<file path="src/rtl/mem_rr_sched.sv">
// Round-robin scheduler sharing one memory/data port between two cores (optional watchdog: MEM_RR_SCHED_TIMEOUT_EN).
// Latency: strobe -> busy +1, issue +2; port busy fall -> rdata/busy release +1. Backpressure: busy strobes are dropped.
// Backpressure: the port's busy signal holds the scheduler in IDLE/ARM/WAIT.
module mem_rr_sched #(
    parameter int TIMEOUT_W = 8
) (
    input  logic        CLK,
    input  logic        RST_X,
    input  logic        req_le0,
    input  logic        req_le1,
    input  logic        req_we0,
    input  logic        req_we1,
    input  logic [31:0] req_addr0,
    input  logic [31:0] req_addr1,
    input  logic [31:0] req_wdata0,
    input  logic [31:0] req_wdata1,
    output logic        req_busy0,
    output logic        req_busy1,
    output logic [31:0] rdata0,
    output logic [31:0] rdata1,
    output logic [31:0] mem_addr,
    output logic [31:0] mem_wdata,
    output logic        mem_le,
    output logic        mem_we,
    input  logic [31:0] mem_rdata,
    input  logic        mem_busy,
    output logic        grant,
    output logic        err
);
    typedef enum logic [1:0] {S_IDLE = 2'd0, S_ARM = 2'd1, S_WAIT = 2'd2} state_t;

    if (TIMEOUT_W < 2) begin : g_bad_cfg
        $error("TIMEOUT_W must be at least 2");
    end

    state_t      r_state, w_next;
    logic [1:0]  r_pend, r_ld;
    logic [31:0] r_addr  [2];
    logic [31:0] r_wdata [2];
    logic [31:0] r_rdata [2];
    logic        r_last, r_grant, r_le, r_we;
    logic [31:0] r_maddr, r_mwdata;

    logic [1:0]  w_le, w_we, w_acc;
    logic [31:0] w_addr  [2];
    logic [31:0] w_wdata [2];
    logic        w_sel, w_issue, w_drop, w_done, w_abort, w_release;

`ifdef MEM_RR_SCHED_TIMEOUT_EN
    localparam logic [TIMEOUT_W-1:0] TMO_LAST = {{(TIMEOUT_W-1){1'b1}}, 1'b0};
    logic [TIMEOUT_W-1:0] r_tmo;
    logic                 r_err;
`endif

    assign w_le      = {req_le1, req_le0};
    assign w_we      = {req_we1, req_we0};
    assign w_addr[0] = req_addr0;
    assign w_addr[1] = req_addr1;
    assign w_wdata[0] = req_wdata0;
    assign w_wdata[1] = req_wdata1;
    assign w_acc     = (w_le | w_we) & ~r_pend;
    // A tie goes to the core that did not own the previous transaction.
    assign w_sel     = (&r_pend) ? ~r_last : r_pend[1];
    assign w_release = w_done | w_abort;

    always_comb begin
        w_next  = r_state;
        w_issue = 1'b0;
        w_drop  = 1'b0;
        w_done  = 1'b0;
        w_abort = 1'b0;
        case (r_state)
            S_IDLE: begin
                if (!mem_busy && (|r_pend)) begin
                    w_issue = 1'b1;
                    w_next  = S_ARM;
                end
            end
            S_ARM: begin
                if (mem_busy) begin
                    w_drop = 1'b1;
                    w_next = S_WAIT;
                end
`ifdef MEM_RR_SCHED_TIMEOUT_EN
                else if (r_tmo == TMO_LAST) begin
                    w_abort = 1'b1;
                    w_next  = S_IDLE;
                end
`endif
            end
            S_WAIT: begin
                if (!mem_busy) begin
                    w_done = 1'b1;
                    w_next = S_IDLE;
                end
            end
            default: w_next = S_IDLE;
        endcase
    end

    always_ff @(posedge CLK or negedge RST_X) begin
        if (!RST_X) r_state <= S_IDLE;
        else        r_state <= w_next;
    end

    always_ff @(posedge CLK or negedge RST_X) begin
        if (!RST_X) begin
            r_pend <= '0;
            r_ld   <= '0;
            for (int i = 0; i < 2; i++) begin
                r_addr[i]  <= '0;
                r_wdata[i] <= '0;
                r_rdata[i] <= '0;
            end
        end else begin
            for (int i = 0; i < 2; i++) begin
                if (w_acc[i]) begin
                    r_pend[i]  <= 1'b1;
                    r_ld[i]    <= w_le[i];
                    r_addr[i]  <= w_addr[i];
                    r_wdata[i] <= w_wdata[i];
                end else if (w_release && r_grant == 1'(i)) begin
                    r_pend[i] <= 1'b0;
                end
                if (w_done && r_ld[i] && r_grant == 1'(i)) r_rdata[i] <= mem_rdata;
            end
        end
    end

    // Address/data stay on the port after a transaction; only the strobes return to 0.
    always_ff @(posedge CLK or negedge RST_X) begin
        if (!RST_X) begin
            r_maddr  <= '0;
            r_mwdata <= '0;
            r_le     <= 1'b0;
            r_we     <= 1'b0;
            r_grant  <= 1'b0;
            r_last   <= 1'b1;
        end else begin
            if (w_issue) begin
                r_maddr  <= r_addr[w_sel];
                r_mwdata <= r_wdata[w_sel];
                r_le     <= r_ld[w_sel];
                r_we     <= ~r_ld[w_sel];
                r_grant  <= w_sel;
            end else if (w_drop || w_abort) begin
                r_le <= 1'b0;
                r_we <= 1'b0;
            end
            if (w_release) r_last <= r_grant;
        end
    end

`ifdef MEM_RR_SCHED_TIMEOUT_EN
    always_ff @(posedge CLK or negedge RST_X) begin
        if (!RST_X) begin
            r_tmo <= '0;
            r_err <= 1'b0;
        end else begin
            r_err <= w_abort;
            if (r_state != S_ARM) r_tmo <= '0;
            else                  r_tmo <= r_tmo + 1'b1;
        end
    end
    assign err = r_err;
`else
    assign err = 1'b0;
`endif

    assign req_busy0 = r_pend[0];
    assign req_busy1 = r_pend[1];
    assign rdata0    = r_rdata[0];
    assign rdata1    = r_rdata[1];
    assign mem_addr  = r_maddr;
    assign mem_wdata = r_mwdata;
    assign mem_le    = r_le;
    assign mem_we    = r_we;
    assign grant     = r_grant;
endmodule
</file>
<file path="config.mk">
export PLATFORM = asap7
export DESIGN_NAME = mem_rr_sched
export DESIGN_NICKNAME = d
export VERILOG_FILES = /design/src/rtl/mem_rr_sched.sv
export SDC_FILE = /design/constraint.sdc
export NUM_CORES = 1
export LEC_CHECK = 0
export BUFFER_PORTS_ARGS = -buffer_cell BUFx4_ASAP7_75t_R
export CORE_MARGIN = 2
export CORE_UTILIZATION = 35
export CORNER = BC
export CTS_BUF_LIST = BUFx8_ASAP7_75t_R
export DETAILED_ROUTE_END_ITERATION = 6
export PLACE_DENSITY = 0.66
export SLEW_MARGIN = 25
export SYNTH_ARGS = -nofsm -noshare
export SYNTH_HDL_FRONTEND = slang
export SYNTH_SLANG_ARGS = --single-unit
</file>
<file path="constraint.sdc">
# times in ps, capacitances in fF
create_clock -name CLK -period 500 [get_ports CLK]
set_input_delay 25 -clock CLK [delete_from_list [all_inputs] [get_ports CLK]]
set_output_delay 25 -clock CLK [all_outputs]
set_load 1 [all_outputs]
</file>
# == Word-level counts from Yosys, hierarchy flattened ==
# Cells that the tools add are included.
# Widths: inputs -> output; s select.
# totals
register_bits,266
in_bits,167
out_inout_bits,134
wordCells,72
# op_classes
magnitude_cmp,2
eq_ne,5
n_mux,26
n_bitwise,7
n_reduce_logical,15
# ops
cell,n
$mux 32,6
$mux 1,16
$logic_and 1x1->1,7
$mux 2,3
$ne 2x2->1 const B,3
$pmux 2 s3,1
$reduce_bool 2->1,3
$not 1->1,3
$reduce_and 3->1,1
$and 2x2->2,1
$eq 2x1->1 const B,1
$eq 2x2->1 const B,1
$ge 2x2->1 const B,1
$logic_not 2->1,1
$lt 1x2->1 const B,1
$not 1->2,1
$not 2->2,1
$or 2x2->2,1
$reduce_and 2->1,1
$reduce_or 2->1,1
$logic_not 1->1,1

# == Logic depth before layout (Yosys ltp) ==
# Gate-level depths: netlist of run 1.
# depth
depth_word,6
depth_mapped,7
ltp_nobuf,4

# == Least setup slack after synthesis of run 1 ==
# Ideal clock, no wire load.
# synth_path
path_type,register to register
start,register r_pend[1]
end,register r_maddr[10] (netlist: mem_addr[10])
setup_time_ps,14.6
arrival_time_ps,172.8
t_required_ps,485.4
path_slack_ps,312.6
path_stages_with_launch,7
path_buffers,2
period_less_slack_ps,187.4
cell_sequence,DFFASRHQNx1 AND2x2 OR4x1 BUFx6f BUFx6f AOI211x1 AO21x2
# synth_between
elab_chain_cells,6
word_cells_on_any_way,10
classes_between,6 x mux; 1 x bitwise; 3 x reduce/logical
# synth_lines
element,line,rtl
"start, declared",37,"logic [1:0] r_pend, r_ld;"
"start signal, assigned",108,r_pend <= '0;
"start signal, assigned by index",118,r_pend[i] <= 1'b1;
"start signal, assigned by index",123,r_pend[i] <= 1'b0;
$reduce_and 2->1,63,assign w_sel = (&r_pend) ? ~r_last : r_pend[1];
$mux 1,63,
$not 1->2 (implied by the code),141,r_maddr <= r_addr[w_sel];
$mux 32 (implied by the code) (3 in a row),141,
"end signal, assigned",141,
"end, declared",42,"logic [31:0] r_maddr, r_mwdata;"
# Parallel ways exist; a longest one is shown, timed or not. The select of a mux whose other input is x is not followed.
# A chain may end at the register's enable or synchronous reset.

# == Worst setup path in the final report of run 1 ==
# layout_path
start,register r_pend[0]
end,register r_maddr[4] (netlist: mem_addr[4])
# The elaborated chain is that of the path after synthesis.

==> results of run 1 <==
-- report_power, final --
group / internal (mW) / switching, mW
Sequential: 1.38 / 0.265
Combinational: 1.12 / 0.863
Clock: 0.384 / 0.290
Total: 2.88 / 1.42
-- state kept, by name (all words and copies together), names as in the netlist, 2 cells and up --
name	flops
mem_wdata	32
r_ld	2
rdata0	32
r_pend	2
r_state	2
r_addr	64
r_wdata	64
rdata1	32
mem_addr	32
-- worst min-delay path, cell delays in order --
cell,delay (ps)
BUFx2,10
BUFx4,17
BUFx2,12
AO21x1,14
-- worst max path at each step --
stage | from | endpoint | slack (ps) | cells past startpoint
global route | r_pend[0] | mem_addr[4] | 153 | 5
detailed placement | r_pend[0] | mem_wdata[27] | 173 | 5
CTS | r_pend[0] | mem_wdata[27] | 169 | 5
global placement | r_pend[0] | mem_addr[1] | 175 | 5
finish | r_pend[0] | mem_addr[4] | 166 | 5
floorplan | r_pend[1] | mem_addr[10] | 313 | 6
-- logic make-up (layout without fill, tap and decap cells) --
| logic type | count (synthesis) | after routing | synth area share, % |
|---|---|---|---|
| simple gates | 212 | 212 | 10.54 |
| compound gates | 397 | 397 | 24.81 |
| buf+inv | 222 | 849 | 7.480 |
| other cells | 2 | 267 | 0.04948 |
| xor+xnor | 1 | 1 | 0.09071 |
| flops | 266 | 266 | 57.03 |
-- placed cells by master (no fill, tap or decap) --
master | netlist | final
AND3x1 | 1 | 1
OR5x2 | 0 | 2
AOI211x1 | 64 | 64
BUFx6f | 2 | 6
XOR2x2 | 1 | 1
BUFx16f | 0 | 2
OA211x2 | 66 | 66
AND4x1 | 1 | 1
NAND2x1 | 67 | 67
NOR2x1 | 133 | 133
BUFx3 | 17 | 8
OR3x1 | 1 | 1
OA21x2 | 70 | 70
INVx3 | 0 | 2
OR4x2 | 0 | 1
AO21x1 | 157 | 157
TIEHIx1 | 1 | 266
BUFx5 | 0 | 1
AO21x2 | 40 | 40
INVx2 | 0 | 2
BUFx8 | 0 | 42
DFFASRHQNx1 | 266 | 266
OR2x2 | 3 | 3
TIELOx1 | 1 | 1
AND2x2 | 3 | 3
BUFx2 | 63 | 344
BUFx4 | 0 | 298
INVx1 | 136 | 144
-- per-stage QoR --
stage / worst slack, ps / power (mW)
after CTS: 169.3 / 4.311
after global routing: 153.3 / 4.455
after floorplan: 312.6 / 2.995
after global placement: 174.8 / 3.528
after detailed placement: 173.4 / 3.543
final: 166.0 / 4.296
-- final cells by class --
class	instances	area [µm²]
Fill cell	2368	244.4
Sequential cell	266	100.8
Multi-Input combinational cell	610	62.69
Timing Repair Buffer	659	57.82
Tie cell	267	11.68
Clock buffer	42	7.348
Inverter	136	5.949
Tap cell	164	4.782
Clock inverter	12	0.6124
-- routing by layer --
metal  routed length [µm]  up-vias  global-route usage [%]
M1                      -     5112                       -
M2                   1722     7432                   18.57
M3                   2122      990                   14.83
M4                    712      182                   3.750
M5                    223        2                   2.564
M6                      0        2                       0
M7                      0        -                       0
==> flow_metrics.tcl, run 1 <==
set metrics [dict create \
    status "complete, no violations" \
    insertion_delay_ps 62 \
    synthTopCellsByCount "DFFASRHQNx1, AO21x1, INVx1" \
    ys_types 24 \
    synth_seq_cells 266 \
    die-area_um2 700.9 \
    stdcell_area_um2 251.7 \
    hold_buffers 343 \
    track_usage_pct 8.033 \
    timing_worst_setup_path_type "register to register" \
    finalCriticalPeriod_ps 334.0 \
    ys_async_sr_fraction_pct 100.0 \
    holdPathStages 4 \
    syn_inst 1100 \
    instances_no_fill 2156 \
    max_slew_margin_pct 26.34 \
    max_cap_violations 0 \
    synth-warning-count 1 \
    cp.required_ps 546 \
    synth_ff_type "DFFASRHQNx1" \
    postCtsSetupBuffers 0 \
    max_freq_mhz 2994 \
    tns_ps 0 \
    drtPass1Iterations 4 \
    finalWirelength_um 4780 \
    irDropWorstVdd_mv 6.148 \
    design.core.area_um2 496.2 \
    synth.avg_cell_area_um2 0.1607 \
    globalplace.congestion 0.5396 \
    fp-row-count 82 \
    die_h_um 26.48 \
    numCtsBuffers 34 \
    yosysTopAreaCellShare_pct 57.03 \
    p_leak_nw 118.4 \
    cpPeakStageDelay_ps 97 \
    finalSetupViolCount 0 \
    grt_pass1_vias 12742 \
    grt_pass1_wl_um 7249 \
    crit_path_start_kind "register" \
    crit_family "simple AND/OR/NAND/NOR gates" \
    reg2reg_setup_slack_ps 166 \
    hpwl_um 3230 \
    dp_cells 1756 \
    yosys-top-cells-area "DFFASRHQNx1, AO21x1, NOR2x1, AOI211x1, OA211x2" \
    postRouteAntennaNets 0 \
    rsz0062_at_grt "no" \
    critPathArrivalTime_ps 380 \
    grt-ovfl-total 0 \
    cp-end-kind "register" \
    clockBufferDepth 3 \
    path_clk_slew_ps 11 \
    grt_max_degree 117 \
    reg2reg_to "mem_addr[4]" \
    area_delta_synth_final_pct 42.38 \
    finalCritPeriodShare_pct 66.79 \
    cp_max_fo 50 \
    yosysMostFrequentCell "DFFASRHQNx1" \
    io_pins 301 \
    min_to "r_wdata[15]" \
    fin_hold_ws_ps 3.948 \
    yosysSeqAreaShare_pct 57.03 \
    worst_pin_slew_ps 235.7 \
    drtIter0Drc 346 \
    path_buf_inv 1 \
    port_buffers 299 \
    via_per_inst 6.364 \
    die_x_um 26.48 \
    initial_utilization_pct 35.63 \
    worstHoldStart "req_wdata1[15]" \
    p_per_area_nw_per_um2 17070 \
    final_util_pct 50.73 \
    final_nets 2141 \
    r2r_cells 5 \
    cts_resized 0 \
    path_cells "NOR2x1 -> OR2x2 -> BUFx3 -> AOI211x1 -> AO21x2" \
    drc_errors 0 \
    final_max_slew_viol_count 0 \
    fin_worst_skew_ps 3.623 \
    final_hold_viol_count 0 \
    htree_levels 2 \
    num_antenna_cells 0 \
    drt-wirelength-per-cell_um 2.217 \
    hold_path_class "input pin to register" \
    r2r_start "r_pend[0]" \
    cts_num_sinks 266 \
    layout-drive-gt1-share_pct 44.73 \
    cp_slowest_cell "DFFASRHQNx1" \
    root_buffer "BUFx8" \
    syn-cell-area_um2 176.8 \
    yosysTopAreaCell "DFFASRHQNx1" \
    vias 13720 \
    cts_tree "done" \
    dpl_cell_area_um2 218.0 \
]
No activity file was read; power rests on OpenSTA's default activity.
==> run 2, diff against run 1 <==
--- a/config.mk
+++ b/config.mk
@@ -5,13 +5,14 @@
 export SDC_FILE = /design/constraint.sdc
 export NUM_CORES = 1
 export LEC_CHECK = 0
+export ABC_AREA = 1
 export BUFFER_PORTS_ARGS = -buffer_cell BUFx4_ASAP7_75t_R
 export CORE_MARGIN = 2
 export CORE_UTILIZATION = 35
 export CORNER = BC
 export CTS_BUF_LIST = BUFx8_ASAP7_75t_R
 export DETAILED_ROUTE_END_ITERATION = 6
-export PLACE_DENSITY = 0.66
+export PLACE_DENSITY = 0.65
 export SLEW_MARGIN = 25
 export SYNTH_ARGS = -nofsm -noshare
 export SYNTH_HDL_FRONTEND = slang
==> constraint.sdc (replaced) <==
# times in ps, capacitances in fF
create_clock -name CLK -period 310 [get_ports CLK]
set_input_delay 15.5 -clock CLK [delete_from_list [all_inputs] [get_ports CLK]]
set_output_delay 15.5 -clock CLK [all_outputs]
set_load 1 [all_outputs]
==> run 2 against run 1 <==
Critical path type unchanged; hold slack worse by 2.1 ps; clock skew up 0.85 ps; non-clock buffer count rose by 201; synthesized cell count rose by 18%; largest power group unchanged; synthesized area up 10%.
==> flow_metrics.tcl, run 2 <==
set metrics [dict create \
    status "complete, no violations" \
    root_buffer "BUFx8" \
    crit_path_start_kind "register" \
    finalCritPeriodShare_pct 75.67 \
    postCtsSetupBuffers 0 \
    synth-warning-count 1 \
    syn-cell-area_um2 194.7 \
    cts_num_sinks 266 \
    grt_pass1_wl_um 7980 \
    cp_max_fo 30 \
    via_per_inst 6.087 \
    synth.avg_cell_area_um2 0.1499 \
    die_x_um 27.58 \
    final_nets 2540 \
    synth_seq_cells 266 \
    drtIter0Drc 333 \
    ys_async_sr_fraction_pct 100.0 \
    vias 15602 \
    cp_slowest_cell "DFFASRHQNx1" \
    syn_inst 1299 \
    clockBufferDepth 3 \
    final_hold_viol_count 0 \
    die_h_um 27.58 \
    yosysTopAreaCellShare_pct 51.79 \
    multi_input_area_um2 77.13 \
    finalSetupViolCount 0 \
    numCtsBuffers 34 \
    area_delta_synth_final_pct 46.26 \
    cpPeakStageDelay_ps 73 \
    die-area_um2 760.9 \
    track_usage_pct 8.118 \
    synthTopCellsByCount "DFFASRHQNx1, INVx1, AOI21x1" \
    yosys-top-cells-area "DFFASRHQNx1, AOI21x1, NOR2x1, AO21x1, NOR3x1" \
    hold_path_class "input pin to register" \
    dp_cells 1990 \
    initial_utilization_pct 35.69 \
    tns_ps 0 \
    path_clk_slew_ps 11 \
    p_leak_nw 137.3 \
    timing_worst_setup_path_type "register to register" \
    hpwl_um 3623 \
    final_max_slew_viol_count 0 \
    globalplace.congestion 0.5487 \
    design.core.area_um2 545.4 \
    top_regs "r_addr: 64 flops, r_wdata: 64 flops" \
    cp-end-kind "register" \
    nFillCells 2562 \
    wl_m3_um 2550 \
    rsz0062_at_grt "no" \
    reg2reg_setup_slack_ps 75 \
    synth_ff_type "DFFASRHQNx1" \
    hold_buffers 412 \
    grt-ovfl-total 0 \
    path_cells "AND2x4 -> NAND2x2 -> BUFx3 -> AND2x2 -> AOI21x1" \
    yosysTopAreaCell "DFFASRHQNx1" \
    drtPass1Iterations 5 \
    cts_resized 0 \
    io_pins 301 \
    worst_pin_slew_ps 195.8 \
    max_freq_mhz 4263 \
    postRouteAntennaNets 0 \
    wl_m2_um 1852 \
    port_buffers 299 \
    max_slew_margin_pct 38.81 \
    cp.required_ps 356 \
    instances_no_fill 2563 \
    drc_errors 0 \
    drt-wirelength-per-cell_um 2.057 \
    final_cell_mix "BUFx2, BUFx4, DFFASRHQNx1, TIEHIx1, INVx1" \
    ys_types 24 \
    irDropWorstVdd_mv 5.905 \
    finalCriticalPeriod_ps 234.6 \
    yosysMostFrequentCell "DFFASRHQNx1" \
    grt_pass1_vias 14551 \
    cts_tree "done" \
    seqCellArea_um2 100.8 \
    final_common_cell "BUFx2" \
    num_antenna_cells 0 \
    critPathArrivalTime_ps 281 \
    crit_family "simple AND/OR/NAND/NOR gates" \
    p_per_area_nw_per_um2 27340 \
    wl_m4_um 591 \
    grt_max_degree 70 \
    max_cap_violations 0 \
    fp-row-count 86 \
    insertion_delay_ps 63 \
    finalWirelength_um 5271 \
    fin_worst_skew_ps 4.477 \
    final_util_pct 52.21 \
    path_buf_inv 1 \
    layout-drive-gt1-share_pct 44.29 \
    yosysSeqAreaShare_pct 51.79 \
    htree_levels 2 \
]
## run 2: routing by layer
| metal | vias up | global-route usage (%) | share of wire [%] |
|---|---|---|---|
| M1 | 5905 | - | - |
| M2 | 8572 | 17.32 | 35 |
| M3 | 899 | 16.22 | 48 |
| M4 | 222 | 3.290 | 11 |
| M5 | 2 | 2.967 | 5.2 |
| M6 | 2 | 0 | 0 |
| M7 | - | 0 | 0 |
## run 2: cells by family after synthesis
group                  Yosys count  share of synthesized area, %
flip-flops                     266                         51.79
AND/OR/NAND/NOR                406                         21.58
buffers and inverters          290                         8.545
AO/OA/AOI/OAI                  335                         18.03
other                            2                       0.04493
## run 2: final cells by class
| class | instances | share of cell area [%] |
|---|---|---|
| clock buffer | 42 | 2.581 |
| tie | 267 | 4.101 |
| timing repair buffer | 860 | 25.74 |
| tap | 172 | 1.761 |
| multi-input combinational | 741 | 27.09 |
| inverter | 203 | 3.129 |
| sequential | 266 | 35.41 |
| clock inverter | 12 | 0.1895 |
## run 2: final timing paths
check                               from          end  depth (start not counted)
setup / recovery              r_state[0]  mem_addr[7]                          5
hold / removal             mem_rdata[26]   rdata1[26]                          5
setup reg to reg              r_state[0]  mem_addr[7]                          5
hold reg to reg               rdata0[27]   rdata0[27]                          3
max in group asynchronous          RST_X   r_wdata[1]                          6
min in group asynchronous          RST_X   rdata1[11]                          5
## run 2: worst reg2reg max path, stage delays in order, from the launching register on
cell and delay, ps:
DFFASRHQNx1 73, AND2x4 25, NAND2x2 18, BUFx3 53, AND2x2 40, AOI21x1 9
## run 2: report_power, final
part           internal [mW]  switching [mW]
clock                  0.618           0.471
combinational           2.10            1.94
sequential              2.26           0.401
total                   4.97            2.82
## run 2: metrics by stage
stage / area, µm² / hold slack, ps / total power [mW] / worst slack [ps]
detailed placement: 238.5 / 35.96 / 6.195 / 82.03
CTS: 276.5 / -29.61 / 7.776 / 77.88
floorplan: 206.3 / -10.29 / 5.165 / 143.1
finish: 284.7 / 1.893 / 7.786 / 75.42
global route: 284.7 / -0.4682 / 8.076 / 67.60
global placement: 238.4 / 35.82 / 6.156 / 84.62
==> run 3, diff against run 2 <==
==> constraint.sdc (replaced) <==
# times in ps, capacitances in fF
create_clock -name CLK -period 235 [get_ports CLK]
set_input_delay 11.75 -clock CLK [delete_from_list [all_inputs] [get_ports CLK]]
set_output_delay 11.75 -clock CLK [all_outputs]
set_load 1 [all_outputs]
==> run 3 against run 2 <==
Utilization is 1.3 points higher; wire length is 4.1% higher; first-iteration DRC count is 14% lower; setup slack worse by 51 ps; fmax is 11% higher; count of clock-buffer cells in the layout is 1 higher; critical path type unchanged; non-clock buffer count is 92 higher.
==> flow_metrics.tcl, run 3 (synthesis gave the netlist of run 2 again) <==
set metrics [dict create \
    status "complete, no violations" \
    cp_max_fo 33 \
    reg2reg_setup_slack_ps 24 \
    vias 16173 \
    area_delta_synth_final_pct 50.01 \
    drc_errors 0 \
    finalCritPeriodShare_pct 89.74 \
    stdcell_area_um2 292.1 \
    max_slew_margin_pct 40.12 \
    port_buffers 299 \
    final_nets 2633 \
    wl_m2_um 1855 \
    postCtsSetupBuffers 0 \
    wl_m3_um 2760 \
    irDropWorstVdd_mv 8.813 \
    timing_worst_setup_path_type "register to register" \
    rsz0062_at_grt "no" \
    min_to "r_wdata[3]" \
    cts_tree "done" \
    r2r_start "r_pend[0]" \
    insertion_delay_ps 64 \
    swShare_pct 36.44 \
    drtPass1Iterations 4 \
    clockBufferDepth 3 \
    die-area_um2 760.9 \
    worst_pin_slew_ps 191.6 \
    track_usage_pct 8.242 \
    cts_num_sinks 266 \
    via_per_inst 6.078 \
    max_cap_violations 0 \
    final_util_pct 53.54 \
    r2r_cells 5 \
    nFillCells 2537 \
    final_max_slew_viol_count 0 \
    grt_pass1_vias 14854 \
    intPower_mw 6.601 \
    finalWirelength_um 5487 \
    num_antenna_cells 0 \
    combPwrFrac_pct 51.7 \
    final_cell_mix "BUFx2, BUFx4, DFFASRHQNx1, TIEHIx1, INVx1" \
    root_buffer "BUFx8" \
    design.core.area_um2 545.4 \
    cp-end-kind "register" \
    postRouteAntennaNets 0 \
    finalCriticalPeriod_ps 210.9 \
    wl_m4_um 602 \
    worstHoldStart "req_wdata1[3]" \
    finalSetupViolCount 0 \
    globalplace.congestion 0.5537 \
    htree_levels 2 \
    hold_path_class "input pin to register" \
    p_seq_share_pct 33.8 \
    reg2reg_to "r_wdata[47]" \
    p_leak_nw 142.2 \
    crit_path_start_kind "register" \
    final_hold_viol_count 0 \
    initial_utilization_pct 35.69 \
    p_sw_mw 3.784 \
    clkPwrFrac_pct 14.5 \
    drt-wirelength-per-cell_um 2.062 \
    numCtsBuffers 35 \
    grt_pass1_wl_um 8158 \
    fin_worst_skew_ps 5.556 \
    multi_input_area_um2 77.13 \
    die_x_um 27.58 \
    p_per_area_nw_per_um2 35560 \
    seqCellArea_um2 100.8 \
    cp.required_ps 283 \
    die_h_um 27.58 \
    grt-ovfl-total 0 \
    tns_ps 0 \
    grt_max_degree 47 \
    critPathArrivalTime_ps 259 \
    drtIter0Drc 288 \
    max_freq_mhz 4742 \
    io_pins 301 \
    layout-drive-gt1-share_pct 46.48 \
    fp-row-count 86 \
    holdPathStages 5 \
    hpwl_um 3676 \
    path_clk_slew_ps 12 \
    final_common_cell "BUFx2" \
    dpl_cell_area_um2 239.6 \
    top_regs "r_addr: 64 flops, r_wdata: 64 flops" \
]
==> run 3: cell types whose count changed in the layout (fill, tap and decap cells not counted) <==
cell     change
BUFx2       +86
BUFx6f       +7
INVx3        +3
BUFx16f      -2
INVx4        +2
BUFx3        +1
BUFx8        +1
==> run 3: how the worst max path moves through the flow <==
stage / from / endpoint / depth (start not counted)
3_3_place_gp: r_state[0] / mem_addr[8] / 5
5_1_grt: r_pend[0] / r_wdata[47] / 5
3_5_place_dp: r_state[0] / mem_addr[9] / 5
2_1_floorplan: grant / rdata1[2] / 5
6_report: r_pend[0] / r_wdata[47] / 5
4_1_cts: r_pend[0] / r_wdata[47] / 5
==> run 3: area by class of cell <==
cell class / count / share of cell area, %
inverter: 203 / 3.050
tie: 267 / 3.999
multi-input combinational: 741 / 26.41
clock buffer: 43 / 2.576
timing repair buffer: 952 / 27.40
clock inverter: 17 / 0.3195
tap: 172 / 1.717
sequential: 266 / 34.53
==> run 3: routing by layer <==
| layer | share of wire, % | vias to the layer above | GRT usage, % |
|---|---|---|---|
| M2 | 34 | 8861 | 17.47 |
| M6 | 0 | 0 | 0 |
| M5 | 4.9 | 0 | 2.567 |
| M1 | - | 6096 | - |
| M7 | 0 | - | 0 |
| M4 | 11 | 220 | 3.124 |
| M3 | 50 | 996 | 17.06 |
==> run 3: metrics by stage <==
step	total power [mW]	worst slack [ps]	instances	hold WS, ps
after global routing	10.76	19.33	2661	-0.1393
after floorplan	6.813	68.12	1564	-14.04
after detailed placement	8.165	37.68	1998	25.74
final	10.39	24.12	2661	1.986
after global placement	8.122	42.09	1998	25.68
after CTS	10.32	28.13	2472	-33.34
==> run 3: timing repair <==
| action | 4_1_cts | 5_1_grt |
|---|---|---|
| setup endpoints to repair | 0 | 0 |
| hold buffers | 414 | 189 |
| hold endpoints to repair | 253 | 139 |
| gates resized for setup | 0 | 0 |
==> run 3: worst max-delay path: stages, from the launching register on <==
cell and delay (ps):
DFFASRHQNx1 57, OA21x2 41, BUFx6f 31, NOR2x1 15
AO21x1 14, BUFx2 13
==> run 3: power by group through the flow <==
stage	Sequential (mW)	Combinational [mW]	Clock, mW
2_1_floorplan	3.46	3.36	0
3_3_place_gp	3.53	4.59	0
3_5_place_dp	3.53	4.63	0
4_1_cts	3.51	5.30	1.52
5_1_grt	3.56	5.62	1.58
6_report	3.51	5.37	1.51
